## src/rtl/cam_pkg.sv

```systemverilog
// Shared definitions for the parallel camera capture path: geometry defaults,
// FSM encoding and the RGB565 -> RGB332 reduction.
package cam_pkg;

    localparam int unsigned IMG_W_DEF = 160;
    localparam int unsigned IMG_H_DEF = 120;
    localparam int unsigned AW_DEF    = 15;
    localparam int unsigned PX_W      = 8;

    typedef enum logic [1:0] {
        ST_IDLE    = 2'd0,
        ST_WAIT_VS = 2'd1,
        ST_CAPTURE = 2'd2
    } cam_state_e;

    // Keep the top bits of each colour channel: {R[2:0], G[2:0], B[1:0]}.
    function automatic logic [7:0] rgb565_to_332(input logic [15:0] px);
        return {px[15:13], px[10:8], px[4:3]};
    endfunction

endpackage

```

## src/rtl/cam_sync.sv

```systemverilog
// Two-flop synchronizer bank for the camera pins plus a registered
// rising-edge strobe on pclk, with data delayed to stay aligned to the strobe.
module cam_sync #(
    parameter int unsigned W = 10
) (
    input  logic         clk,
    input  logic         rst,
    input  logic         pclk_i,
    input  logic [W-1:0] data_i,
    output logic         pstb_o,
    output logic [W-1:0] data_o
);

    logic [1:0]   pclk_sync_q;
    logic         pclk_dly_q;
    logic         pstb_q;
    logic [W-1:0] data_s1_q;
    logic [W-1:0] data_s2_q;
    logic [W-1:0] data_q;

    always_ff @(posedge clk or posedge rst) begin
        if (rst) begin
            pclk_sync_q <= '0;
            pclk_dly_q  <= 1'b0;
            pstb_q      <= 1'b0;
            data_s1_q   <= '0;
            data_s2_q   <= '0;
            data_q      <= '0;
        end else begin
            pclk_sync_q <= {pclk_sync_q[0], pclk_i};
            data_s1_q   <= data_i;
            data_s2_q   <= data_s1_q;
            pclk_dly_q  <= pclk_sync_q[1];
            pstb_q      <= pclk_sync_q[1] & ~pclk_dly_q;
            data_q      <= data_s2_q;
        end
    end

    assign pstb_o = pstb_q;
    assign data_o = data_q;

endmodule

```

## src/rtl/cam_capture.sv

```systemverilog
// OV7670-style camera receiver: pairs RGB565 bytes, reduces them to RGB332
// and writes them to the frame buffer at a running linear address.
module cam_capture
    import cam_pkg::*;
#(
    parameter int unsigned IMG_W = IMG_W_DEF,
    parameter int unsigned IMG_H = IMG_H_DEF,
    parameter int unsigned AW    = AW_DEF
) (
    input  logic            clk,
    input  logic            rst,
    input  logic            enable,
    input  logic            CAM_pclk,
    input  logic            CAM_vsync,
    input  logic            CAM_href,
    input  logic [PX_W-1:0] CAM_px_data,
    output logic [AW-1:0]   mem_addr,
    output logic [7:0]      mem_data,
    output logic            mem_we,
    output logic            frame_done,
    output logic            line_err
);

    localparam int unsigned CW = $clog2(IMG_W + 1);
    localparam int unsigned RW = $clog2(IMG_H + 1);
    localparam int unsigned SW = PX_W + 2;
    localparam logic [CW-1:0] COL_END   = CW'(IMG_W);
    localparam logic [RW-1:0] ROW_END   = RW'(IMG_H);
    localparam logic [AW-1:0] LINE_STEP = AW'(IMG_W);

    logic            pstb;
    logic [SW-1:0]   sync_data;
    logic            vsync_s;
    logic            href_s;
    logic [PX_W-1:0] byte_s;

    cam_sync #(.W(SW)) u_sync (
        .clk    (clk),
        .rst    (rst),
        .pclk_i (CAM_pclk),
        .data_i ({CAM_vsync, CAM_href, CAM_px_data}),
        .pstb_o (pstb),
        .data_o (sync_data)
    );

    assign vsync_s = sync_data[SW-1];
    assign href_s  = sync_data[SW-2];
    assign byte_s  = sync_data[PX_W-1:0];

    cam_state_e      state_q, state_d;
    logic [RW-1:0]   row_q, row_d;
    logic [CW-1:0]   col_q, col_d;
    logic            phase_q, phase_d;
    logic [PX_W-1:0] hi_q, hi_d;
    logic            href_prev_q, href_prev_d;
    logic            line_px_q, line_px_d;
    logic [AW-1:0]   base_q, base_d;
    logic [AW-1:0]   addr_q, addr_d;
    logic [AW-1:0]   mem_addr_q, mem_addr_d;
    logic [7:0]      mem_data_q, mem_data_d;
    logic            mem_we_q, mem_we_d;
    logic            frame_done_q, frame_done_d;
    logic            line_err_q, line_err_d;

    always_ff @(posedge clk or posedge rst) begin
        if (rst) state_q <= ST_IDLE;
        else     state_q <= state_d;
    end

    // Enable is only looked at when deciding whether to arm for the next frame.
    always_comb begin
        state_d = state_q;
        case (state_q)
            ST_IDLE:    if (pstb && enable && vsync_s) state_d = ST_WAIT_VS;
            ST_WAIT_VS: if (pstb && !vsync_s)          state_d = ST_CAPTURE;
            ST_CAPTURE: if (pstb && vsync_s)           state_d = enable ? ST_WAIT_VS : ST_IDLE;
            default:                                   state_d = ST_IDLE;
        endcase
    end

    always_comb begin
        row_d        = row_q;
        col_d        = col_q;
        phase_d      = phase_q;
        hi_d         = hi_q;
        href_prev_d  = href_prev_q;
        line_px_d    = line_px_q;
        base_d       = base_q;
        addr_d       = addr_q;
        mem_addr_d   = mem_addr_q;
        mem_data_d   = mem_data_q;
        mem_we_d     = 1'b0;
        frame_done_d = 1'b0;
        line_err_d   = line_err_q;

        if (pstb) href_prev_d = href_s;

        case (state_q)
            ST_WAIT_VS: begin
                if (pstb && !vsync_s) begin
                    row_d      = '0;
                    col_d      = '0;
                    phase_d    = 1'b0;
                    line_err_d = 1'b0;
                    line_px_d  = 1'b0;
                    base_d     = '0;
                    addr_d     = '0;
                end
            end
            ST_CAPTURE: begin
                if (pstb) begin
                    if (vsync_s) begin
                        frame_done_d = 1'b1;
                    end else if (href_s) begin
                        if (!phase_q) begin
                            hi_d    = byte_s;
                            phase_d = 1'b1;
                        end else begin
                            mem_data_d = rgb565_to_332({hi_q, byte_s});
                            if (col_q < COL_END && row_q < ROW_END) begin
                                mem_we_d   = 1'b1;
                                mem_addr_d = addr_q;
                                addr_d     = addr_q + AW'(1);
                            end
                            if (col_q < COL_END) col_d = col_q + CW'(1);
                            phase_d   = 1'b0;
                            line_px_d = 1'b1;
                        end
                    end else if (href_prev_q) begin
                        // Line end: short lines still advance the address to the next row base.
                        if (phase_q) line_err_d = 1'b1;
                        col_d     = '0;
                        phase_d   = 1'b0;
                        line_px_d = 1'b0;
                        if (line_px_q && row_q < ROW_END) begin
                            row_d  = row_q + RW'(1);
                            base_d = base_q + LINE_STEP;
                            addr_d = base_q + LINE_STEP;
                        end
                    end
                end
            end
            default: ;
        endcase
    end

    always_ff @(posedge clk or posedge rst) begin
        if (rst) begin
            row_q        <= '0;
            col_q        <= '0;
            phase_q      <= 1'b0;
            hi_q         <= '0;
            href_prev_q  <= 1'b0;
            line_px_q    <= 1'b0;
            base_q       <= '0;
            addr_q       <= '0;
            mem_addr_q   <= '0;
            mem_data_q   <= '0;
            mem_we_q     <= 1'b0;
            frame_done_q <= 1'b0;
            line_err_q   <= 1'b0;
        end else begin
            row_q        <= row_d;
            col_q        <= col_d;
            phase_q      <= phase_d;
            hi_q         <= hi_d;
            href_prev_q  <= href_prev_d;
            line_px_q    <= line_px_d;
            base_q       <= base_d;
            addr_q       <= addr_d;
            mem_addr_q   <= mem_addr_d;
            mem_data_q   <= mem_data_d;
            mem_we_q     <= mem_we_d;
            frame_done_q <= frame_done_d;
            line_err_q   <= line_err_d;
        end
    end

    assign mem_addr   = mem_addr_q;
    assign mem_data   = mem_data_q;
    assign mem_we     = mem_we_q;
    assign frame_done = frame_done_q;
    assign line_err   = line_err_q;

endmodule

```

## config.mk

```make
export PLATFORM = asap7
export DESIGN_NAME = cam_capture
export DESIGN_NICKNAME = d
export VERILOG_FILES = /design/src/rtl/cam_pkg.sv /design/src/rtl/cam_sync.sv /design/src/rtl/cam_capture.sv
export SDC_FILE = /design/constraint.sdc
export NUM_CORES = 1
export LEC_CHECK = 0
export BUFFER_PORTS_ARGS = -buffer_cell BUFx2_ASAP7_75t_R
export CORE_ASPECT_RATIO = 1.5
export CORE_MARGIN = 1
export CORE_UTILIZATION = 55
export CORNER = BC
export DETAILED_ROUTE_END_ITERATION = 8
export PLACE_DENSITY = 0.79
export SLEW_MARGIN = 5
export SYNTH_ARGS = -nofsm -noshare
export SYNTH_HDL_FRONTEND = slang
export SYNTH_SLANG_ARGS = --single-unit
```

## constraint.sdc

```tcl
# times in ps, capacitances in fF
create_clock -name clk -period 260 [get_ports clk]
set_input_delay 65 -clock clk [delete_from_list [all_inputs] [get_ports clk]]
set_output_delay 65 -clock clk [all_outputs]
set_load 1 [all_outputs]
```

==> results of run 1 <==
==> area by class of cell <==
class / count / area, um^2
sequential: 111 / 42.1
tie: 111 / 4.86
fill: 692 / 47.0
clock buffer: 9 / 0.919
clock inverter: 7 / 2.17
inverter: 86 / 3.78
timing repair buffer: 61 / 5.00
tap: 106 / 3.09
multi-input combinational: 263 / 27.9
==> state kept, by name (all words and copies together), names as in the netlist, 8 cells and up <==
| signal | flops |
|---|---|
| col_q | 8 |
| base_q | 10 |
| mem_data | 8 |
| mem_addr | 15 |
| u_sync.data_o | 10 |
| addr_q | 15 |
| u_sync.data_s1_q | 10 |
| u_sync.data_s2_q | 10 |
==> per-stage QoR <==
| stage | cells | utilization, % | setup WS (ps) | cell area (um^2) | power [mW] |
|---|---|---|---|---|---|
| 6_report | 754 | 65.7 | 27.3 | 89.8 | 1.12 |
| 4_1_cts | 754 | 65.7 | 28.6 | 89.8 | 1.12 |
| 3_3_place_gp | 738 | 63.4 | 36.9 | 86.7 | 0.743 |
| 3_5_place_dp | 738 | 63.4 | 33.5 | 86.7 | 0.747 |
| 5_1_grt | 754 | 65.7 | 21.9 | 89.8 | 1.16 |
| 2_1_floorplan | 600 | - | 34.1 | 80.9 | 0.710 |
==> layout by cell type (no fill, tap or decap), drive strengths merged <==
cell type and instances:
AND2 9, AND3 23, AND4 9, AO21 25, AO22 1, AO221 1
AO32 4, AOI21 18, AOI22 1, BUF 70, CKINVDC 6, DFFASRHQN 111
INV 87, NAND2 19, NAND3 2, NOR2 8, NOR3 3, OA21 32
OA211 18, OA22 2, OAI21 21, OAI22 14, OR2 5, OR3 18
OR4 16, OR5 6, TIEHI 111, XNOR2 7, XOR2 1
==> final timing paths <==
check,start,endpoint,slack (ps),depth (start not counted)
max in group asynchronous,rst,mem_data[4],176,3
worst min register to register,u_sync.data_s1_q[4],u_sync.data_s2_q[4],29,1
worst min-delay path,CAM_href,u_sync.data_s1_q[8],8,1
min in group asynchronous,rst,u_sync.data_s1_q[0],22,3
worst max-delay path,addr_q[7],addr_q[14],27,5
worst max register to register,addr_q[7],addr_q[14],27,5
==> report_power, final <==
| part | total (mW) | switching (mW) | internal (mW) |
|---|---|---|---|
| registers | 0.523 | 0.0396 | 0.483 |
| logic | 0.211 | 0.125 | 0.0862 |
| clock network | 0.387 | 0.265 | 0.122 |
| total | 1.12 | 0.430 | 0.692 |
==> per-layer routing <==
layer	vias up	track usage, %
M7	-	0
M2	2750	17.0
M4	34	1.85
M1	1849	-
M3	249	19.8
M6	0	0
M5	0	2.05
==> cell families after synthesis <==
family          Yosys count
buf+inv                 115
simple gates            118
other cells               1
compound gates          137
flops                   111
xor+xnor                  8
==> critical path: stages, from the launching register on <==
cell	delay [ps]
DFFASRHQNx1	52
OR5x1	42
OR4x1	48
OR5x1	37
OA211x2	29
OAI22x1	9
==> flow_metrics.tcl, run 1 <==
set metrics [dict create \
    clockRootBuffer "BUFx4" \
    drc 0 \
    cts.sinks 111 \
    cts.path.max_buffers 2 \
    synth_xor_area_share_pct 1.69 \
    nNetsFinal 657 \
    dieArea_um2 190 \
    synth_area_leader_cell "DFFASRHQNx1" \
    yosys_warnings 1 \
    report.final.setup_viol 0 \
    start_util_pct 55.6 \
    slew_headroom_pct 49.1 \
    hold_class "primary input to register" \
    whs_ps 7.94 \
    critical_path_class "register to register" \
    synthArstFlopShare_pct 100 \
    synth_comb_area_leader "compound AO/OA/AOI/OAI gates" \
    synthCells 490 \
    port_buffers 39 \
    arrival_ps 271 \
    viasPerCell 6.47 \
    slew_violations 0 \
    worstPathMaxFanout 8 \
    outcome "finished, final reports clean" \
    routed-wl-m3_um 736 \
    worst_slew_pin_slew_ps 163 \
    yosysMostFrequentCell "DFFASRHQNx1" \
    fin_worst_skew_ps 4.36 \
    cts.clk_slew.worst_paths_ps 29 \
    area_growth_pct 18.0 \
    cts_buffers 9 \
    end_kind "register" \
    drt_iter0_drc 136 \
    globalRouteTotalUtil_pct 8.41 \
    wirelength_mm 1.26 \
    vias 4882 \
    grt_pass1_vias 4613 \
    die_width_um 11.6 \
    rsz0062_at_grt "false" \
    antenna_left 0 \
    post-cts-setup-buffers 0 \
    fp.dieH_um 16.4 \
    finalCritPeriodShare_pct 89.5 \
    route.layer.m2.wl_um 405 \
    p_per_area_nw_per_um2 12500 \
    cts_hold_buffers 0 \
    gp_congestion 0.574 \
    grt_max_degree 71 \
    synth_fa_ha_area_share_pct 0 \
    synth_compound_area_share_pct 20.1 \
    grt_remaining_overflow 0 \
    first_pass_iters 4 \
    seq_area_frac_synth_pct 55.3 \
    clock_latency_ps 52 \
    drive_gt1_share_pct 24.1 \
    yosys.area.top_type_share_pct 55.3 \
    finalHoldViolCount 0 \
    ys_seq_elements 111 \
    ir_worst_vdd_uv 7550 \
    p_leak_nw 41.3 \
    ios 40 \
    timing.fmax_ghz 4.30 \
    start_kind "register" \
    routed.top_layer "M5" \
    synth-simple-area-share_pct 14.9 \
    hpwl_um 943 \
    cts_resized 0 \
    grt_pass1_wl_mm 2.13 \
    postSynthAreaPerCell_um2 0.155 \
    cts_tree "built" \
    worstPathRequired_ps 299 \
    core_area_um2 137 \
    drv_cap 0 \
    synth_area_leaders "DFFASRHQNx1 55%, INVx1 4.9%, OA21x2 4.3%" \
    synth_flop_cell "DFFASRHQNx1" \
    ys_types 33 \
    syn_area_um2 76.1 \
    period_minus_slack_ps 233 \
    cts_max_level 3 \
    antenna-diode-count 0 \
    wl_per_cell_um 1.68 \
    wl_m4_um 94 \
    yosys-top-cells-count "111 x DFFASRHQNx1, 86 x INVx1, 32 x OA21x2" \
    setup_tns_ps 0 \
    row_count 53 \
]
Note: power is estimated with default switching activity, not from simulation.
==> inputs of run 2 (changes only) <==
- MAX_ROUTING_LAYER: default -> M5
- RECOVER_POWER: default -> 50
==> flow_metrics.tcl, run 2 (synthesis gave the netlist of run 1 again) <==
set metrics [dict create \
    p_per_area_nw_per_um2 12700 \
    hold_class "primary input to register" \
    slew_violations 0 \
    clockRootBuffer "BUFx4" \
    drt_iter0_drc 134 \
    port_buffers 39 \
    report.final.setup_viol 0 \
    power_mw 1.14 \
    wirelength_mm 1.27 \
    antenna-diode-count 0 \
    globalRouteTotalUtil_pct 11.0 \
    antenna_left 0 \
    hpwl_um 939 \
    die_width_um 11.6 \
    most-common-layout-cells "111 x DFFASRHQNx1, 111 x TIEHIx1, 86 x INVx1" \
    start_util_pct 55.6 \
    rsz0062_at_grt "false" \
    drc 0 \
    place_area_um2 86.7 \
    final_cell_area_um2 89.5 \
    r2r-end "addr_q[14]" \
    cts_tree "built" \
    fin_worst_skew_ps 5.37 \
    worstPathRequired_ps 299 \
    first_pass_iters 3 \
    regToRegStartpoint "addr_q[7]" \
    end_kind "register" \
    grt_max_degree 71 \
    setup_tns_ps 0 \
    placedCellCount 738 \
    grt_pass1_vias 4616 \
    ios 40 \
    finalHoldViolCount 0 \
    grt_pass1_wl_mm 2.12 \
    finalCritPeriodShare_pct 89.7 \
    worstPathMaxFanout 8 \
    slew_headroom_pct 16.7 \
    reg2reg_slack_ps 27 \
    hold_depth 1 \
    drive_gt1_share_pct 23.9 \
    nNetsFinal 657 \
    gp_congestion 0.615 \
    dieArea_um2 190 \
    clock_latency_ps 53 \
    outcome "finished, final reports clean" \
    timing.fmax_ghz 4.29 \
    p_leak_nw 41.2 \
    worst_slew_pin_slew_ps 266 \
    cts_buffers 9 \
    startpoint "addr_q[7]" \
    post-cts-setup-buffers 0 \
    cts.path.max_buffers 2 \
    period_minus_slack_ps 233 \
    ir_worst_vdd_uv 5620 \
    viasPerCell 6.53 \
    critical_path_class "register to register" \
    drv_cap 0 \
    grt_remaining_overflow 0 \
    vias 4925 \
    cts_hold_buffers 0 \
    layoutNonFillerInstCount 754 \
    cts.sinks 111 \
    arrival_ps 272 \
    r2r_cells 5 \
    fp.dieH_um 16.4 \
    cts_max_level 3 \
    row_count 53 \
    start_kind "register" \
    wl_per_cell_um 1.68 \
    cts.clk_slew.worst_paths_ps 31 \
    endpoint "addr_q[14]" \
    area_growth_pct 17.6 \
    cts_resized 0 \
    fillers 710 \
    core_area_um2 137 \
]
==> run 2: how the worst min path moves through the flow <==
stage | endpoint | slack (ps) | start
after floorplan | u_sync.data_o[0] | 31 | u_sync.data_s2_q[0]
final | u_sync.data_s1_q[8] | 6 | CAM_href
after global placement | u_sync.data_s2_q[3] | 31 | u_sync.data_s1_q[3]
after detailed placement | u_sync.data_s2_q[0] | 31 | u_sync.data_s1_q[0]
after global routing | u_sync.data_s1_q[8] | 4 | CAM_href
after CTS | u_sync.data_s1_q[8] | 7 | CAM_href
==> run 2: critical path: stages, from the launching register on <==
cell and delay [ps]:
DFFASRHQNx1 52, OR5x1 42, OR4x1 48, OR5x1 37
OA211x2 29, OAI22x1 9
==> run 2: layer usage <==
layer | wire length, um | track usage (%) | vias to the layer above
M5 | 34 | 2.61 | 0
M7 | 0 | - | -
M6 | 0 | - | 0
M2 | 406 | 16.8 | 2754
M4 | 95 | 1.66 | 40
M1 | - | - | 1849
M3 | 728 | 19.7 | 282
==> run 2: cell type report <==
type                            instances  area, um^2  area share [%]
Sequential cell                       111        42.1            47.0
Multi-Input combinational cell        263        27.9            31.2
Timing Repair Buffer                   61        4.86            5.42
Tie cell                              111        4.86            5.42
Inverter                               86        3.76            4.20
Tap cell                              106        3.09            3.45
Clock inverter                          7        2.04            2.28
Clock buffer                            9       0.919            1.03
==> run 2: report_power, final <==
part           leakage, nW  switching, mW  total [mW]  internal, mW
sequential            11.8         0.0401       0.524         0.484
clock                 1.70          0.276       0.403         0.126
combinational         27.8          0.123       0.209        0.0853
==> run 2: per-stage QoR <==
stage / setup slack, ps / utilization (%) / hold slack [ps]
final: 26.7 / 65.5 / 6.30
after global routing: 22.2 / 65.5 / 3.55
after CTS: 28.1 / 65.6 / 6.60
after detailed placement: 33.9 / 63.4 / 31.1
after global placement: 36.9 / 63.4 / 30.9
after floorplan: 34.1 / - / 30.8
==> inputs of run 3 (changes only) <==
- CELL_PAD_IN_SITES_DETAIL_PLACEMENT: default -> 1
- CELL_PAD_IN_SITES_GLOBAL_PLACEMENT: default -> 2
- CORE_UTILIZATION: 55 -> 42
- PLACE_DENSITY: 0.79 -> 0.82
- SKIP_CTS_REPAIR_TIMING: default -> 1
- clock period: 260 -> 262 ps (I/O delays scaled with it)
==> flow_metrics.tcl, run 3 (synthesis gave the netlist of run 1 again) <==
set metrics [dict create \
    rsz0062_at_grt "false" \
    dieArea_um2 240 \
    start_kind "register" \
    r2r_cells 6 \
    antenna-diode-count 0 \
    fillers 1162 \
    drc 0 \
    vias 4908 \
    outcome "finished, final reports clean" \
    grt_pass1_vias 4884 \
    timing.fmax_ghz 4.15 \
    cts_buffers 9 \
    arrival_ps 287 \
    grt_max_degree 79 \
    slowest_stage "DFFASRHQNx1" \
    gp_congestion 0.573 \
    cts_tree "built" \
    row_count 60 \
    core_area_um2 178 \
    worst_slew_pin_slew_ps 276 \
    cts.sinks 111 \
    globalRouteTotalUtil_pct 9.79 \
    fin_util_pct 50.4 \
    worstPathRequired_ps 308 \
    report.final.setup_viol 0 \
    slew_violations 0 \
    end_kind "register" \
    drive_gt1_share_pct 23.9 \
    hold_depth 1 \
    period_minus_slack_ps 241 \
    p_leak_nw 40.8 \
    port_buffers 39 \
    cts.clk_slew.worst_paths_ps 29 \
    slew_headroom_pct 13.7 \
    r2r-end "addr_q[13]" \
    path_cells "OR4x1 -> AND3x1 -> OR3x1 -> BUFx3 -> NAND3x1 -> OAI22x1" \
    antenna_left 0 \
    share_seq_of_total_power_pct 46.6 \
    clock_latency_ps 52 \
    critical_path_class "register to register" \
    hpwl_mm 1.03 \
    hold_class "primary input to register" \
    ios 40 \
    switching_share_pct 37.3 \
    wl_per_cell_um 1.84 \
    finalCritPeriodShare_pct 92.1 \
    drt_iter0_drc 133 \
    most-common-layout-cells "111 x DFFASRHQNx1, 111 x TIEHIx1, 86 x INVx1" \
    switchingPower_mw 0.413 \
    cts.path.max_buffers 2 \
    clockRootBuffer "BUFx4" \
    viasPerCell 6.39 \
    wirelength_mm 1.41 \
    power.internal_mw 0.695 \
    die_width_um 13.0 \
    ir_worst_vdd_uv 4340 \
    finalHoldViolCount 0 \
    fin_worst_skew_ps 4.38 \
    combPwrFrac_pct 19.3 \
    grt_remaining_overflow 0 \
    p_per_area_nw_per_um2 12400 \
    first_pass_iters 4 \
    fp.dieH_um 18.5 \
    start_util_pct 42.8 \
    cts_max_level 3 \
    drv_cap 0 \
    nNetsFinal 657 \
    critPathMaxStageDelay_ps 55 \
    reg2reg_slack_ps 21 \
    worstPathMaxFanout 19 \
    hold_start "CAM_px_data[5]" \
    area_growth_pct 17.6 \
    regToRegStartpoint "row_q[3]" \
    setup_tns_ps 0 \
    hold_path_end "u_sync.data_s1_q[5]" \
    grt_pass1_wl_mm 2.33 \
    clkPwrFrac_pct 34.1 \
]
## run 3: routing by layer
layer	global-route usage [%]	wire, um	vias to the layer above
M5	2.23	37	0
M2	15.4	518	2869
M7	-	0	-
M6	-	0	0
M4	1.84	66	35
M1	-	-	1849
M3	16.9	787	155
## run 3: power groups by stage
stage / clock (mW) / sequential [mW] / combinational (mW)
2_1_floorplan: 0 / 0.525 / 0.180
3_3_place_gp: 0 / 0.530 / 0.212
3_5_place_dp: 0 / 0.530 / 0.215
4_1_cts: 0.386 / 0.517 / 0.216
5_1_grt: 0.402 / 0.520 / 0.227
6_report: 0.378 / 0.516 / 0.214
## run 3: worst max-delay path by stage
stage	startpoint	to	slack [ps]	cells after the start
6_report	row_q[3]	addr_q[13]	21	6
3_5_place_dp	row_q[5]	addr_q[13]	26	6
4_1_cts	row_q[5]	addr_q[8]	22	6
2_1_floorplan	addr_q[6]	addr_q[14]	36	6
5_1_grt	row_q[3]	addr_q[13]	15	6
3_3_place_gp	row_q[3]	addr_q[14]	31	6
## run 3: per-stage QoR
step | setup WS, ps | hold WS, ps | cells | power, mW | instance area, um^2
after CTS | 22.4 | 7.08 | 768 | 1.12 | 89.6
after global routing | 14.7 | 4.05 | 768 | 1.15 | 89.5
final | 20.8 | 7.98 | 768 | 1.11 | 89.5
after detailed placement | 26.4 | 31.2 | 752 | 0.746 | 87.0
after global placement | 30.9 | 30.9 | 752 | 0.742 | 87.0
after floorplan | 36.1 | 30.8 | 600 | 0.705 | 80.9
## run 3: area by class of cell
class                   count  area (um^2)  area share, %
multi-input cells         263         27.9           31.2
clock inverters             6         1.57           1.76
tie cells                 111         4.86           5.42
inverters                  86         3.76           4.20
flip-flops and latches    111         42.1           47.0
repair buffers             61         4.74           5.29
clock buffers              10         1.09           1.22
well taps                 120         3.50           3.91
## run 3: critical path: cells and delay by family, from the launching register on
kind / cells / cell delay, ps
and+or+nand+nor: 4 / 131
DFF: 1 / 55
buffers and inverters: 1 / 26
AOI/OAI and AO/OA: 1 / 19
